**src/rtl/apb_master_if_if.sv**
```systemverilog
// Bus bundle for apb_master_if: host request/response channel plus the APB master signals.
interface apb_master_if_if #(
    parameter int APB_DATA_WIDTH = 32,
    parameter int APB_ADDR_WIDTH = 32
);
    localparam int STRB_WIDTH = APB_DATA_WIDTH / 8;

    logic                      host_req_valid_in;
    logic                      host_req_ready_out;
    logic [APB_ADDR_WIDTH-1:0] host_addr_in;
    logic                      host_write_in;
    logic [APB_DATA_WIDTH-1:0] host_wdata_in;
    logic [STRB_WIDTH-1:0]     host_strb_in;
    logic [2:0]                host_prot_in;
    logic                      host_rsp_valid_out;
    logic [APB_DATA_WIDTH-1:0] host_rdata_out;
    logic                      host_error_out;
    logic                      host_timeout_out;

    logic [APB_ADDR_WIDTH-1:0] apb_addr_out;
    logic                      apb_psel_out;
    logic                      apb_penable_out;
    logic                      apb_write_out;
    logic [APB_DATA_WIDTH-1:0] apb_wdata_out;
    logic [STRB_WIDTH-1:0]     apb_strb_out;
    logic [2:0]                apb_prot_out;
    logic [APB_DATA_WIDTH-1:0] apb_rdata_in;
    logic                      apb_ready_in;
    logic                      apb_slverr_in;

    modport master (
        input  host_req_valid_in, host_addr_in, host_write_in, host_wdata_in,
               host_strb_in, host_prot_in, apb_rdata_in, apb_ready_in, apb_slverr_in,
        output host_req_ready_out, host_rsp_valid_out, host_rdata_out, host_error_out,
               host_timeout_out, apb_addr_out, apb_psel_out, apb_penable_out,
               apb_write_out, apb_wdata_out, apb_strb_out, apb_prot_out
    );

    modport slave (
        output host_req_valid_in, host_addr_in, host_write_in, host_wdata_in,
               host_strb_in, host_prot_in, apb_rdata_in, apb_ready_in, apb_slverr_in,
        input  host_req_ready_out, host_rsp_valid_out, host_rdata_out, host_error_out,
               host_timeout_out, apb_addr_out, apb_psel_out, apb_penable_out,
               apb_write_out, apb_wdata_out, apb_strb_out, apb_prot_out
    );
endinterface

```
**src/rtl/apb_master_if.sv**
```systemverilog
// APB master front-end: one host request at a time becomes an APB SETUP/ACCESS transfer,
// with an ACCESS-phase wait timeout so a stuck slave cannot hang the host.
module apb_master_if #(
    parameter int APB_DATA_WIDTH = 32,
    parameter int APB_ADDR_WIDTH = 32,
    parameter int TIMEOUT_CYCLE  = 16
) (
    input logic             apb_clk_in,
    input logic             apb_rstn_in,
    apb_master_if_if.master bus
);
    localparam int STRB_WIDTH = APB_DATA_WIDTH / 8;
    localparam int CNT_W      = $clog2(TIMEOUT_CYCLE + 1);
    localparam logic [CNT_W-1:0] CNT_LAST = CNT_W'(TIMEOUT_CYCLE - 1);

    localparam logic [1:0] IDLE   = 2'd0;
    localparam logic [1:0] SETUP  = 2'd1;
    localparam logic [1:0] ACCESS = 2'd2;
    localparam logic [1:0] RESP   = 2'd3;

    logic [1:0]       state;
    logic [CNT_W-1:0] wait_cnt;

    always_ff @(posedge apb_clk_in or negedge apb_rstn_in) begin
        if (!apb_rstn_in) begin
            state                  <= IDLE;
            wait_cnt               <= '0;
            bus.host_req_ready_out <= 1'b0;
            bus.host_rsp_valid_out <= 1'b0;
            bus.host_rdata_out     <= '0;
            bus.host_error_out     <= 1'b0;
            bus.host_timeout_out   <= 1'b0;
            bus.apb_addr_out       <= '0;
            bus.apb_psel_out       <= 1'b0;
            bus.apb_penable_out    <= 1'b0;
            bus.apb_write_out      <= 1'b0;
            bus.apb_wdata_out      <= '0;
            bus.apb_strb_out       <= '0;
            bus.apb_prot_out       <= '0;
        end else begin
            bus.host_rsp_valid_out <= 1'b0;
            case (state)
                IDLE: begin
                    if (bus.host_req_valid_in && bus.host_req_ready_out) begin
                        bus.apb_addr_out       <= bus.host_addr_in;
                        bus.apb_write_out      <= bus.host_write_in;
                        bus.apb_prot_out       <= bus.host_prot_in;
                        bus.apb_wdata_out      <= bus.host_write_in ? bus.host_wdata_in : '0;
                        bus.apb_strb_out       <= bus.host_write_in ? bus.host_strb_in : '0;
                        bus.apb_psel_out       <= 1'b1;
                        bus.apb_penable_out    <= 1'b0;
                        bus.host_req_ready_out <= 1'b0;
                        state                  <= SETUP;
                    end else begin
                        bus.host_req_ready_out <= 1'b1;
                    end
                end
                SETUP: begin
                    bus.apb_penable_out <= 1'b1;
                    wait_cnt            <= '0;
                    state               <= ACCESS;
                end
                ACCESS: begin
                    // PREADY wins over a timeout landing on the same cycle
                    if (bus.apb_ready_in) begin
                        bus.host_rdata_out     <= bus.apb_write_out ? '0 : bus.apb_rdata_in;
                        bus.host_error_out     <= bus.apb_slverr_in;
                        bus.host_timeout_out   <= 1'b0;
                        bus.apb_psel_out       <= 1'b0;
                        bus.apb_penable_out    <= 1'b0;
                        bus.host_rsp_valid_out <= 1'b1;
                        state                  <= RESP;
                    end else if (wait_cnt == CNT_LAST) begin
                        bus.host_rdata_out     <= '0;
                        bus.host_error_out     <= 1'b1;
                        bus.host_timeout_out   <= 1'b1;
                        bus.apb_psel_out       <= 1'b0;
                        bus.apb_penable_out    <= 1'b0;
                        bus.host_rsp_valid_out <= 1'b1;
                        state                  <= RESP;
                    end else begin
                        wait_cnt <= wait_cnt + 1'b1;
                    end
                end
                RESP: begin
                    bus.host_req_ready_out <= 1'b1;
                    state                  <= IDLE;
                end
                default: state <= IDLE;
            endcase
        end
    end
endmodule

```
**src/flat_wrapper.sv**
```systemverilog
// flat-port wrapper written by rule: the top's interface ports become plain ports
module apb_master_if_flat 
#(
    parameter int APB_DATA_WIDTH = 32,
    parameter int APB_ADDR_WIDTH = 32,
    parameter int TIMEOUT_CYCLE  = 16
)
  (apb_clk_in, apb_rstn_in, bus_host_req_valid_in, bus_host_addr_in, bus_host_write_in, bus_host_wdata_in, bus_host_strb_in, bus_host_prot_in, bus_apb_rdata_in, bus_apb_ready_in, bus_apb_slverr_in, bus_host_req_ready_out, bus_host_rsp_valid_out, bus_host_rdata_out, bus_host_error_out, bus_host_timeout_out, bus_apb_addr_out, bus_apb_psel_out, bus_apb_penable_out, bus_apb_write_out, bus_apb_wdata_out, bus_apb_strb_out, bus_apb_prot_out);
  apb_master_if_if #(.APB_DATA_WIDTH(APB_DATA_WIDTH), .APB_ADDR_WIDTH(APB_ADDR_WIDTH)) bus_i ();
  input logic apb_clk_in;
  input logic apb_rstn_in;
  input wire logic [$bits(bus_i.host_req_valid_in)-1:0] bus_host_req_valid_in;
  input wire logic [$bits(bus_i.host_addr_in)-1:0] bus_host_addr_in;
  input wire logic [$bits(bus_i.host_write_in)-1:0] bus_host_write_in;
  input wire logic [$bits(bus_i.host_wdata_in)-1:0] bus_host_wdata_in;
  input wire logic [$bits(bus_i.host_strb_in)-1:0] bus_host_strb_in;
  input wire logic [$bits(bus_i.host_prot_in)-1:0] bus_host_prot_in;
  input wire logic [$bits(bus_i.apb_rdata_in)-1:0] bus_apb_rdata_in;
  input wire logic [$bits(bus_i.apb_ready_in)-1:0] bus_apb_ready_in;
  input wire logic [$bits(bus_i.apb_slverr_in)-1:0] bus_apb_slverr_in;
  output wire logic [$bits(bus_i.host_req_ready_out)-1:0] bus_host_req_ready_out;
  output wire logic [$bits(bus_i.host_rsp_valid_out)-1:0] bus_host_rsp_valid_out;
  output wire logic [$bits(bus_i.host_rdata_out)-1:0] bus_host_rdata_out;
  output wire logic [$bits(bus_i.host_error_out)-1:0] bus_host_error_out;
  output wire logic [$bits(bus_i.host_timeout_out)-1:0] bus_host_timeout_out;
  output wire logic [$bits(bus_i.apb_addr_out)-1:0] bus_apb_addr_out;
  output wire logic [$bits(bus_i.apb_psel_out)-1:0] bus_apb_psel_out;
  output wire logic [$bits(bus_i.apb_penable_out)-1:0] bus_apb_penable_out;
  output wire logic [$bits(bus_i.apb_write_out)-1:0] bus_apb_write_out;
  output wire logic [$bits(bus_i.apb_wdata_out)-1:0] bus_apb_wdata_out;
  output wire logic [$bits(bus_i.apb_strb_out)-1:0] bus_apb_strb_out;
  output wire logic [$bits(bus_i.apb_prot_out)-1:0] bus_apb_prot_out;
  assign bus_i.host_req_valid_in = bus_host_req_valid_in;
  assign bus_i.host_addr_in = bus_host_addr_in;
  assign bus_i.host_write_in = bus_host_write_in;
  assign bus_i.host_wdata_in = bus_host_wdata_in;
  assign bus_i.host_strb_in = bus_host_strb_in;
  assign bus_i.host_prot_in = bus_host_prot_in;
  assign bus_i.apb_rdata_in = bus_apb_rdata_in;
  assign bus_i.apb_ready_in = bus_apb_ready_in;
  assign bus_i.apb_slverr_in = bus_apb_slverr_in;
  assign bus_host_req_ready_out = bus_i.host_req_ready_out;
  assign bus_host_rsp_valid_out = bus_i.host_rsp_valid_out;
  assign bus_host_rdata_out = bus_i.host_rdata_out;
  assign bus_host_error_out = bus_i.host_error_out;
  assign bus_host_timeout_out = bus_i.host_timeout_out;
  assign bus_apb_addr_out = bus_i.apb_addr_out;
  assign bus_apb_psel_out = bus_i.apb_psel_out;
  assign bus_apb_penable_out = bus_i.apb_penable_out;
  assign bus_apb_write_out = bus_i.apb_write_out;
  assign bus_apb_wdata_out = bus_i.apb_wdata_out;
  assign bus_apb_strb_out = bus_i.apb_strb_out;
  assign bus_apb_prot_out = bus_i.apb_prot_out;
  apb_master_if #(.APB_DATA_WIDTH(APB_DATA_WIDTH), .APB_ADDR_WIDTH(APB_ADDR_WIDTH), .TIMEOUT_CYCLE(TIMEOUT_CYCLE)) u_core (.apb_clk_in(apb_clk_in), .apb_rstn_in(apb_rstn_in), .bus(bus_i));
endmodule
```
**config.mk**
```make
export PLATFORM = asap7
export DESIGN_NAME = apb_master_if_flat
export DESIGN_NICKNAME = d
export VERILOG_FILES = /design/src/rtl/apb_master_if_if.sv /design/src/rtl/apb_master_if.sv /design/src/flat_wrapper.sv
export SDC_FILE = /design/constraint.sdc
export NUM_CORES = 1
export LEC_CHECK = 0
export BUFFER_PORTS_ARGS = -buffer_cell BUFx3_ASAP7_75t_R
export CAP_MARGIN = 20
export CORE_AREA = 1 1 14 14.2
export CORNER = BC
export CTS_CLUSTER_SIZE = 20
export DETAILED_ROUTE_END_ITERATION = 16
export DIE_AREA = 0 0 15 15.2
export PLACE_DENSITY = 0.73
export SYNTH_ARGS = -nofsm -noshare
export SYNTH_HDL_FRONTEND = slang
export SYNTH_SLANG_ARGS = --single-unit
```
**constraint.sdc**
```tcl
# times in ps, capacitances in fF
create_clock -name apb_clk_in -period 230 [get_ports apb_clk_in]
set_input_delay 23 -clock apb_clk_in [delete_from_list [all_inputs] [get_ports apb_clk_in]]
set_output_delay 23 -clock apb_clk_in [all_outputs]
set_load 1 [all_outputs]
```
* Word level (Yosys, flattened, before mapping) *
Index checks and enable logic that the tools add are counted.

word-level totals
  register bits = 117
  bits in latches = 0
  memory bits (writable) = 0
  ROM bits = 0
  bits of input ports = 109
  output and inout bits = 110
  logic and storage cells = 62
  memories kept = 0

cells by class
  $add $sub $neg = 1
  multiply operators = 0
  div/mod/pow operators = 0
  order comparisons = 0
  equality and inequality tests = 8
  shifts and indexed selects = 0
  multiplexer cells = 26
  bitwise gates (word level) = 0
  reductions and logical operators = 13

operators with widths
  operator                                                                 count
  32-bit 2-to-1 mux                                                        4
  1-bit 2-to-1 mux                                                         11
  5-bit 2-to-1 mux                                                         2
  5-bit one-hot mux with 2 select lines                                    1
  3-bit AND reduction                                                      3
  2-bit one-hot mux with 4 select lines                                    1
  2-bit nonzero test                                                       4
  2-bit 2-to-1 mux                                                         3
  2-bit AND reduction                                                      3
  5-bit by 1-bit adder with 5-bit output, second input constant            1
  5-bit by 4-bit == test with 1-bit output, second input constant          1
  2-bit == test, second input constant                                     2
  4-bit 2-to-1 mux                                                         1
  2-bit inequality test, second input constant                             2
  1-bit one-hot mux with 2 select lines                                    2
  3-bit by 2-bit inequality test with 1-bit output, second input constant  1
  1-bit one-hot mux with 3 select lines                                    1
  3-bit nonzero test                                                       1
  2-bit by 1-bit == test with 1-bit output, second input constant          1
  2-bit zero test                                                          1
  2-bit by 1-bit inequality test with 1-bit output, second input constant  1
  1-bit logical AND                                                        1

* Depth between registers and ports, before layout *
Gate-level depths: netlist (run 1).

  word-level depth = 4
  depth in mapped cells = 6
  depth with buffers taken out = 4

* Least setup slack after synthesis (run 1) *
Ideal clock, no wire load.

  kind = reg-to-reg
  start = register u_core.state[1]
  end = register u_core.bus.host_rdata_out[0] (netlist name)
  setup time = 14.7 ps
  arrival time = 160.1 ps
  data required time = 215.3 ps
  path slack = 55.3 ps
  stages on the path, launching flop included = 6
  path buffers = 1
  cell sequence = DFFASRHQNx1 > INVx3 > AND2x2 > AND3x1 > BUFx2 > AO22x2

on the way
  word-level cells in the longest chain between the ends = 2

RTL lines
  what                                  line                 RTL
  from (decl)                           apb_master_if.sv:21  logic [1:0] state;
  from (signal assigned)                apb_master_if.sv:26  state <= IDLE;
  from (signal assigned)                apb_master_if.sv:53  state <= SETUP;
  from (signal assigned)                apb_master_if.sv:61  state <= ACCESS;
  2-bit == test                         apb_master_if.sv:42  case (state)
  2-bit AND reduction (no source line)  --

Every way passes these cells.
A chain may end at the register's enable or synchronous reset.

* Final worst setup path (run 1) *
  start = register u_core.state[1]
  end = register u_core.bus.host_rdata_out[19] (netlist name)

on the way
  word-level cells in the longest chain between the ends = 2

RTL lines
  what                                  line
  2-bit == test                         apb_master_if.sv:42
  2-bit AND reduction (no source line)  --

Every way passes these cells.

==> results of run 1 <==
==> per-layer routing <==
| layer | wire length (um) | share of wire (%) | vias up |
|---|---|---|---|
| M2 | 658 | 31 | 3727 |
| M3 | 1090 | 52 | 541 |
| M4 | 242 | 11 | 142 |
| M5 | 118 | 5.6 | 0 |
| M1 | - | - | 2567 |
| M7 | 0 | 0 | - |
| M6 | 0 | 0 | 0 |
==> power breakdown <==
part	leakage, nW	switching [mW]	internal, mW
logic	43.9	0.773	1.03
registers	13.0	0.127	1.17
clock network	4.69	0.346	0.546
==> cell usage after synthesis, drive strengths merged (2+ instances only) <==
master,count
DFFASRHQN,117
AO21,78
AO22,32
OR4,2
INV,120
AND4,3
AND2,40
OR3,2
OA211,3
AO32,2
AOI21,2
NOR2,2
AND3,42
BUF,28
NAND2,5
==> worst register-to-register path, stage delays in order (launching register included) <==
cell	delay, ps
DFFASRHQNx1	60
INVx3	19
AND2x2	22
AND3x1	19
BUFx3	29
AO22x1	34
BUFx2	14
==> state kept, by name, indices dropped and copies added, names as in the netlist <==
register and flops:
u_core.bus.apb_addr_out 32, u_core.bus.apb_wdata_out 32, u_core.bus.host_rdata_out 32, u_core.wait_cnt 5, u_core.bus.apb_strb_out 4, u_core.bus.apb_prot_out 3, u_core.state 2, u_core.bus.apb_penable_out 1
u_core.bus.apb_psel_out 1, u_core.bus.apb_write_out 1, u_core.bus.host_error_out 1, u_core.bus.host_req_ready_out 1, u_core.bus.host_rsp_valid_out 1, u_core.bus.host_timeout_out 1
==> cell type report <==
cell class                      count  area (um^2)
Fill cell                         711         45.5
Sequential cell                   117         44.4
Timing Repair Buffer              472         37.9
Multi-Input combinational cell    217         21.8
Inverter                          120         5.29
Tie cell                          117         5.12
Clock buffer                       22         4.32
Tap cell                           96         2.80
Clock inverter                     10        0.831
==> cell families after synthesis <==
group	Yosys count	share of synthesized area, %
AND/OR/NAND/NOR	98	11.9
AO/OA/AOI/OAI	119	17.4
other	1	0.0588
buffers and inverters	148	11.0
flip-flops	117	59.6
==> worst paths after layout <==
kind,end,slack [ps],cells past startpoint
max,u_core.bus.host_rdata_out[19],20,6
max in group asynchronous,u_core.bus.apb_addr_out[19],179,4
min,u_core.state[0],2,4
max reg2reg,u_core.bus.host_rdata_out[19],20,6
min reg2reg,u_core.bus.apb_addr_out[30],48,2
min in group asynchronous,u_core.bus.apb_addr_out[3],5,4
==> flow_metrics.tcl, run 1 <==
set metrics [dict create \
    cts_buffers 17 \
    ys_seq_elements 117 \
    synth_cell_types 31 \
    worstSetupPathType "reg -> reg" \
    clkTransAtPathRegs_ps 11 \
    grt_use_m3_pct 22.4 \
    post-route-drc-count 0 \
    path_buf_inv 3 \
    synth_top_area_share_pct 59.6 \
    async_flop_share_pct 100 \
    core_area_um2 168 \
    synth_area_um2 74.4 \
    worstReg2RegStart "u_core.state[1]" \
    grt_max_degree 51 \
    holdBufCountCts 187 \
    grt-ovfl-total 0 \
    max-clock-path-buffers 2 \
    instances_no_fill 1171 \
    num_rows 48 \
    cts.sinks 117 \
    drt_iter0_markers 241 \
    power.total_mw 4.00 \
    grt_pass1_vias 6643 \
    hpwl_um 1300 \
    via_count 6977 \
    maxSlewViolCount 0 \
    synth_warnings 1 \
    end_kind "register" \
    die_height_um 15.2 \
    track_usage_pct 10.8 \
    finalHoldViolations 0 \
    critPathMaxFanout 32 \
    cp_cell_sequence "INVx3 -> AND2x2 -> AND3x1 -> BUFx3 -> AO22x1 -> BUFx2" \
    grt_use_m4_pct 4.04 \
    synth_ff_type "DFFASRHQNx1" \
    setup_tns_ps 0 \
    cp-startpoint "u_core.state[1]" \
    port_buffers 218 \
    h-tree-depth 4 \
    syn_to_final_growth_pct 64.6 \
    ios 219 \
    postCtsSetupBuffers 0 \
    gp_congestion 0.577 \
    wl_per_cell_um 1.80 \
    pre_cts_slack_ps 42.0 \
    synth_top_cell_by_area "DFFASRHQNx1" \
    worst_pin_slew_ps 122 \
    min_path_type "in -> reg" \
    avgViaCountPerCell 5.96 \
    ant_nets 0 \
    p_leak_nw 61.5 \
    drtPass1Iterations 4 \
    peakVddDrop_v 0.00810 \
    fmax_mhz 4760 \
    dp.cells 893 \
    critPathMaxStageDelay_ps 60 \
    drv_cap 0 \
    num_antenna_cells 0 \
    outcome "finished, final reports clean" \
    wl_um 2110 \
    m2_usage_pct 22.1 \
    period_share_pct 91.4 \
    setup_ws_ps 19.7 \
    hp-start "bus_apb_ready_in" \
    startpoint_type "register" \
    post_cts_resized 0 \
    post-route-util_pct 72.9 \
    synth_area_per_cell_um2 0.154 \
    worstPathRequired_ps 276 \
    synth_cells 483 \
    fin_crit_ps 210 \
    die_w_um 15 \
    synth_area_leaders "DFFASRHQNx1 60%, INVx1 6.9%, AO22x2 5.1%" \
    finalClockSkew_ps 3.05 \
    layout_common_cells "247 x BUFx2, 222 x BUFx3, 118 x INVx1, 117 x DFFASRHQNx1, 117 x TIEHIx1" \
    fin_area_um2 122 \
    final_nets 1171 \
    slew-limit-headroom_pct 61.9 \
    die-area_um2 228 \
    grt_pass1_wl_um 3170 \
    final_common_cell "BUFx2" \
    initial_core_util_pct 44.3 \
    place_area_um2 99.4 \
    yosysSeqAreaShare_pct 59.6 \
    cp_slowest_cell "DFFASRHQNx1" \
    setup_viol 0 \
    arrival_ps 257 \
    busiest_layer "M3" \
    p_per_area_nw_per_um2 32600 \
    insertion_delay_ps 60 \
    drive_gt1_share_pct 57.7 \
    cp_top_family "buffers and inverters" \
    grt_setup_unrepaired "no" \
    hold_ws_ps 2.36 \
    clockRootBuffer "BUFx4" \
    cts_tree "built" \
]
No activity file was read; power rests on OpenSTA's default activity.
==> inputs of run 2 (changes only) <==
- RECOVER_POWER: default -> 100
==> run 2 against run 1 <==
  * Non-clock buffer count unchanged
  * Total power fell by 4.1%
  * Critical path depth unchanged
  * Highest routed layer unchanged
  * Critical path type unchanged
  * Clock-buffer cell count is the same
  * Cell count stayed put
==> flow_metrics.tcl, run 2 (same netlist as run 1, synthesis figures left out) <==
set metrics [dict create \
    startpoint_type "register" \
    hpwl_um 1300 \
    cts_tree "built" \
    clockRootBuffer "BUFx4" \
    arrival_ps 254 \
    max-clock-path-buffers 2 \
    peakVddDrop_v 0.00762 \
    cp_slowest_cell "DFFASRHQNx1" \
    h-tree-depth 4 \
    grt_max_degree 51 \
    routed-wl-m3_um 1100 \
    holdBufCountCts 187 \
    fin_crit_ps 208 \
    m2_usage_pct 22.1 \
    postCtsSetupBuffers 0 \
    grt-ovfl-total 0 \
    critPathMaxFanout 32 \
    min_path_type "in -> reg" \
    p_per_area_nw_per_um2 31800 \
    gp_congestion 0.577 \
    via_count 6995 \
    die-area_um2 228 \
    layout_common_cells "361 x BUFx2, 118 x INVx1, 117 x DFFASRHQNx1, 117 x TIEHIx1, 110 x BUFx3" \
    syn_to_final_growth_pct 61.9 \
    worstSetupPathType "reg -> reg" \
    port_buffers 218 \
    finalClockSkew_ps 3.03 \
    wl_um 2110 \
    drive_gt1_share_pct 56.0 \
    p_leak_nw 58.2 \
    insertion_delay_ps 60 \
    busiest_layer "M3" \
    cts.sinks 117 \
    initial_core_util_pct 44.3 \
    reg_top3 "u_core.bus.apb_addr_out (32), u_core.bus.apb_wdata_out (32), u_core.bus.host_rdata_out (32)" \
    drt_iter0_markers 248 \
    ant_nets 0 \
    worst_pin_slew_ps 177 \
    fmax_mhz 4800 \
    track_usage_pct 10.8 \
    die_w_um 15 \
    fill_cells 800 \
    grt_use_m3_pct 22.4 \
    period_share_pct 90.6 \
    die_height_um 15.2 \
    num_antenna_cells 0 \
    fin_area_um2 120 \
    grt_setup_unrepaired "no" \
    post_cts_resized 0 \
    grt_use_m4_pct 4.04 \
    grt_pass1_vias 6643 \
    wl_m2_um 655 \
    num_rows 48 \
    worstPathRequired_ps 276 \
    end_kind "register" \
    slew-limit-headroom_pct 44.8 \
    avgViaCountPerCell 5.97 \
    core_area_um2 168 \
    maxSlewViolCount 0 \
    dr_wl_m4_um 245 \
    final_nets 1171 \
    cts_buffers 17 \
    power.total_mw 3.84 \
    critPathMaxStageDelay_ps 60 \
    place_area_um2 99.4 \
    post-route-drc-count 0 \
    drtPass1Iterations 4 \
    outcome "finished, final reports clean" \
    grt_pass1_wl_um 3170 \
    ios 219 \
    cp_cell_sequence "INVx3 -> AND2x2 -> AND3x1 -> BUFx3 -> AO22x1 -> BUFx2" \
    drv_cap 0 \
    finalHoldViolations 0 \
    wl_per_cell_um 1.80 \
    final_common_cell "BUFx2" \
    setup_viol 0 \
    setup_tns_ps 0 \
    clkTransAtPathRegs_ps 11 \
]
==> run 2: cell types whose count changed in the layout (fill, tap and decap cells not counted) <==
cell,previous run,this run
AO22x1,6,23
BUFx3,222,110
AND4x2,2,1
AO22x2,26,9
AND4x1,1,2
BUFx6f,4,2
BUFx2,247,361
==> run 2: path summary, 6_finish.rpt <==
kind,startpoint,to,slack [ps],cells after the start
max,u_core.state[1],u_core.bus.host_rdata_out[24],22,6
min in group asynchronous,apb_rstn_in,u_core.bus.host_timeout_out,19,4
min,bus_apb_ready_in,u_core.state[0],2,4
min reg2reg,u_core.bus.apb_addr_out[30],u_core.bus.apb_addr_out[30],48,2
max reg2reg,u_core.state[1],u_core.bus.host_rdata_out[24],22,6
max in group asynchronous,apb_rstn_in,u_core.bus.apb_addr_out[0],154,4
==> run 2: where the power goes <==
group / internal, mW / switching [mW]
logic: 0.889 / 0.752
registers: 1.18 / 0.127
clock network: 0.546 / 0.346
total: 2.61 / 1.23
==> run 2: final cells by class <==
class	instances	area, um^2	share of cell area (%)
clock buffer	22	4.32	3.58
clock inverter	10	0.831	0.690
inverter	120	5.29	4.39
sequential	117	44.4	36.8
multi-input combinational	217	21.6	17.9
tie	117	5.12	4.25
tap	96	2.80	2.32
timing repair buffer	472	36.2	30.0
==> run 2: metrics by stage <==
stage,setup WS [ps],utilization [%],hold slack (ps),cells
floorplan,55.3,-,6.10,599
global placement,43.6,59.2,33.2,893
detailed placement,42.0,59.2,33.7,893
CTS,26.5,70.4,-15.4,1112
global route,20.0,71.7,1.37,1171
finish,21.7,71.7,2.06,1171
==> run 2: critical path, delay by kind of cell, from the launching register on <==
kind	cells	cell delay (ps)
simple gates	2	40
flops	1	60
buf+inv	3	59
compound gates	1	23
==> run 2: routing by layer <==
metal / vias up / part of all wire [%]
M6: 0 / 0
M4: 146 / 12
M5: 0 / 5.3
M2: 3722 / 31
M7: - / 0
M3: 560 / 52
M1: 2567 / -
==> inputs of run 3 (changes only) <==
--- a/config.mk
+++ b/config.mk
@@ -14,2 +14,3 @@
 export DIE_AREA = 0 0 15 15.2
+export MAX_ROUTING_LAYER = M5
 export PLACE_DENSITY = 0.73
==> constraint.sdc (replaced) <==
# times in ps, capacitances in fF
create_clock -name apb_clk_in -period 230 [get_ports apb_clk_in]
set_input_delay 34.5 -clock apb_clk_in [delete_from_list [all_inputs] [get_ports apb_clk_in]]
set_output_delay 34.5 -clock apb_clk_in [all_outputs]
set_load 1 [all_outputs]
==> run 3 against run 2 <==
  * Global-route usage up 2.6 points
  * Total power down 2.7%
  * Non-clock buffer count down 105
  * Hold slack better by 4.2 ps
  * Clock-buffer cell count up 2
  * Die area unchanged
  * Sequential share of layout area up 2.4 points
  * Setup slack better by 3.5 ps
  * Cell count down 9.0%
  * Wire length down 10%
  * Critical endpoint is now u_core.bus.host_rdata_out[25]
  * Clock power up 7.7%
  * Critical path depth down 1
==> flow_metrics.tcl, run 3 (same netlist as run 1, synthesis figures left out) <==
set metrics [dict create \
    drt_iter0_markers 155 \
    cts_buffers 17 \
    seqCellArea_um2 44.4 \
    gp_congestion 0.617 \
    outcome "finished, final reports clean" \
    die_w_um 15 \
    startpoint_type "register" \
    dr_wl_m4_um 209 \
    die-area_um2 228 \
    die_height_um 15.2 \
    finalHoldViolations 0 \
    setup_viol 0 \
    end_kind "register" \
    grt-ovfl-total 0 \
    fin_crit_ps 205 \
    layout_common_cells "255 x BUFx2, 119 x INVx1, 117 x DFFASRHQNx1, 117 x TIEHIx1, 110 x BUFx3" \
    avgViaCountPerCell 5.96 \
    routed-wl-m3_um 942 \
    top_layer_used "M5" \
    ant_nets 0 \
    max-clock-path-buffers 2 \
    cp_cell_sequence "INVx1 -> AND2x2 -> AND3x1 -> BUFx3 -> AO22x1" \
    track_usage_pct 13.4 \
    period_share_pct 89.0 \
    critPathMaxFanout 32 \
    min_to "u_core.bus.host_req_ready_out" \
    cp_slowest_cell "DFFASRHQNx1" \
    insertion_delay_ps 60 \
    setup_ws_ps 25.2 \
    multi_input_area_um2 21.5 \
    reg_top3 "u_core.bus.apb_addr_out (32), u_core.bus.apb_wdata_out (32), u_core.bus.host_rdata_out (32)" \
    hpwl_um 1310 \
    grt_max_degree 51 \
    clkTransAtPathRegs_ps 11 \
    fill_cells 859 \
    maxSlewViolCount 0 \
    cts_tree "built" \
    worstPathRequired_ps 275 \
    fmax_mhz 4880 \
    postCtsSetupBuffers 0 \
    num_rows 48 \
    cts.sinks 117 \
    via_count 6355 \
    ios 219 \
    num_antenna_cells 0 \
    p_leak_nw 54.0 \
    setup_tns_ps 0 \
    finalClockSkew_ps 3.61 \
    worst_pin_slew_ps 123 \
    critPathMaxStageDelay_ps 57 \
    wl_um 1900 \
    core_area_um2 168 \
    slew-limit-headroom_pct 61.5 \
    final_common_cell "BUFx2" \
    r2r-end "u_core.bus.host_rdata_out[25]" \
    initial_core_util_pct 44.3 \
    r2r_slack_ps 25 \
    worstSetupPathType "reg -> reg" \
    holdPathStages 5 \
    grt_pass1_wl_um 3020 \
    clockRootBuffer "BUFx4" \
    grt_setup_unrepaired "no" \
    wl_m2_um 629 \
    worst_r2r_path_depth 5 \
    min_path_type "in -> reg" \
    worstReg2RegStart "u_core.state[1]" \
    hp-start "bus_host_req_valid_in" \
    p_per_area_nw_per_um2 33000 \
    grt_pass1_vias 6233 \
    peakVddDrop_v 0.00832 \
    post-route-drc-count 0 \
    arrival_ps 249 \
    drtPass1Iterations 4 \
    port_buffers 218 \
    wl_per_cell_um 1.78 \
    pre_cts_slack_ps 41.3 \
    drv_cap 0 \
    drive_gt1_share_pct 50.6 \
    final_nets 1066 \
    syn_to_final_growth_pct 52.1 \
    h-tree-depth 4 \
]
run 3: cell count changes in the layout (fill, tap and decap cells not counted):
cell,change
BUFx2,-106
AO22x1,+5
AO22x2,-5
INVx3,-5
INVx4,+4
BUFx12,+3
INVx5,-2
INVx1,+1
run 3: stage by stage:
stage	utilization, %	hold slack (ps)	power, mW	std cells	area [um^2]
after floorplan	-	17.6	2.29	599	79.5
after global placement	59.3	39.6	2.88	894	99.6
after detailed placement	59.3	40.5	2.90	894	99.6
after CTS	68.7	4.39	3.92	1066	115
after global routing	67.4	4.30	3.85	1066	113
final	67.4	6.29	3.73	1066	113
run 3: worst max path at each step:
stage / startpoint / end / cells after the start
after global routing: u_core.state[1] / u_core.bus.apb_wdata_out[17] / 4
after CTS: u_core.state[1] / u_core.bus.host_rdata_out[12] / 5
after global placement: u_core.state[1] / u_core.bus.host_rdata_out[31] / 5
after floorplan: u_core.state[1] / u_core.bus.host_rdata_out[0] / 5
after detailed placement: u_core.state[1] / u_core.bus.host_rdata_out[18] / 5
final: u_core.state[1] / u_core.bus.host_rdata_out[25] / 5
run 3: layout make-up:
type	count	share of cell area, %
Clock inverter	8	0.606
Inverter	120	4.65
Multi-Input combinational cell	217	19.0
Timing Repair Buffer	367	25.2
Tie cell	117	4.52
Tap cell	96	2.47
Sequential cell	117	39.2
Clock buffer	24	4.37
run 3: power breakdown:
| group | switching [mW] | internal (mW) |
|---|---|---|
| Sequential | 0.125 | 1.17 |
| Combinational | 0.698 | 0.773 |
| Clock | 0.338 | 0.622 |
run 3: routing by layer:
metal  vias up  track usage, %
M1        2357               -
M2        3354            21.4
M3         505            21.3
M4         139            3.83
M5           0            4.09
M6           0               -
M7           -               -
run 3: repair_timing:
| item | in CTS | in global routing |
|---|---|---|
| hold buffers | 140 | 0 |
| gates resized for setup | 0 | 0 |
| endpoints found under the hold margin | 138 | 0 |
run 3: critical path, delay by kind of cell (launching register included):
kind	cells	cell delay (ps)
compound gates	1	21
buf+inv	2	59
flops	1	57
simple gates	2	42
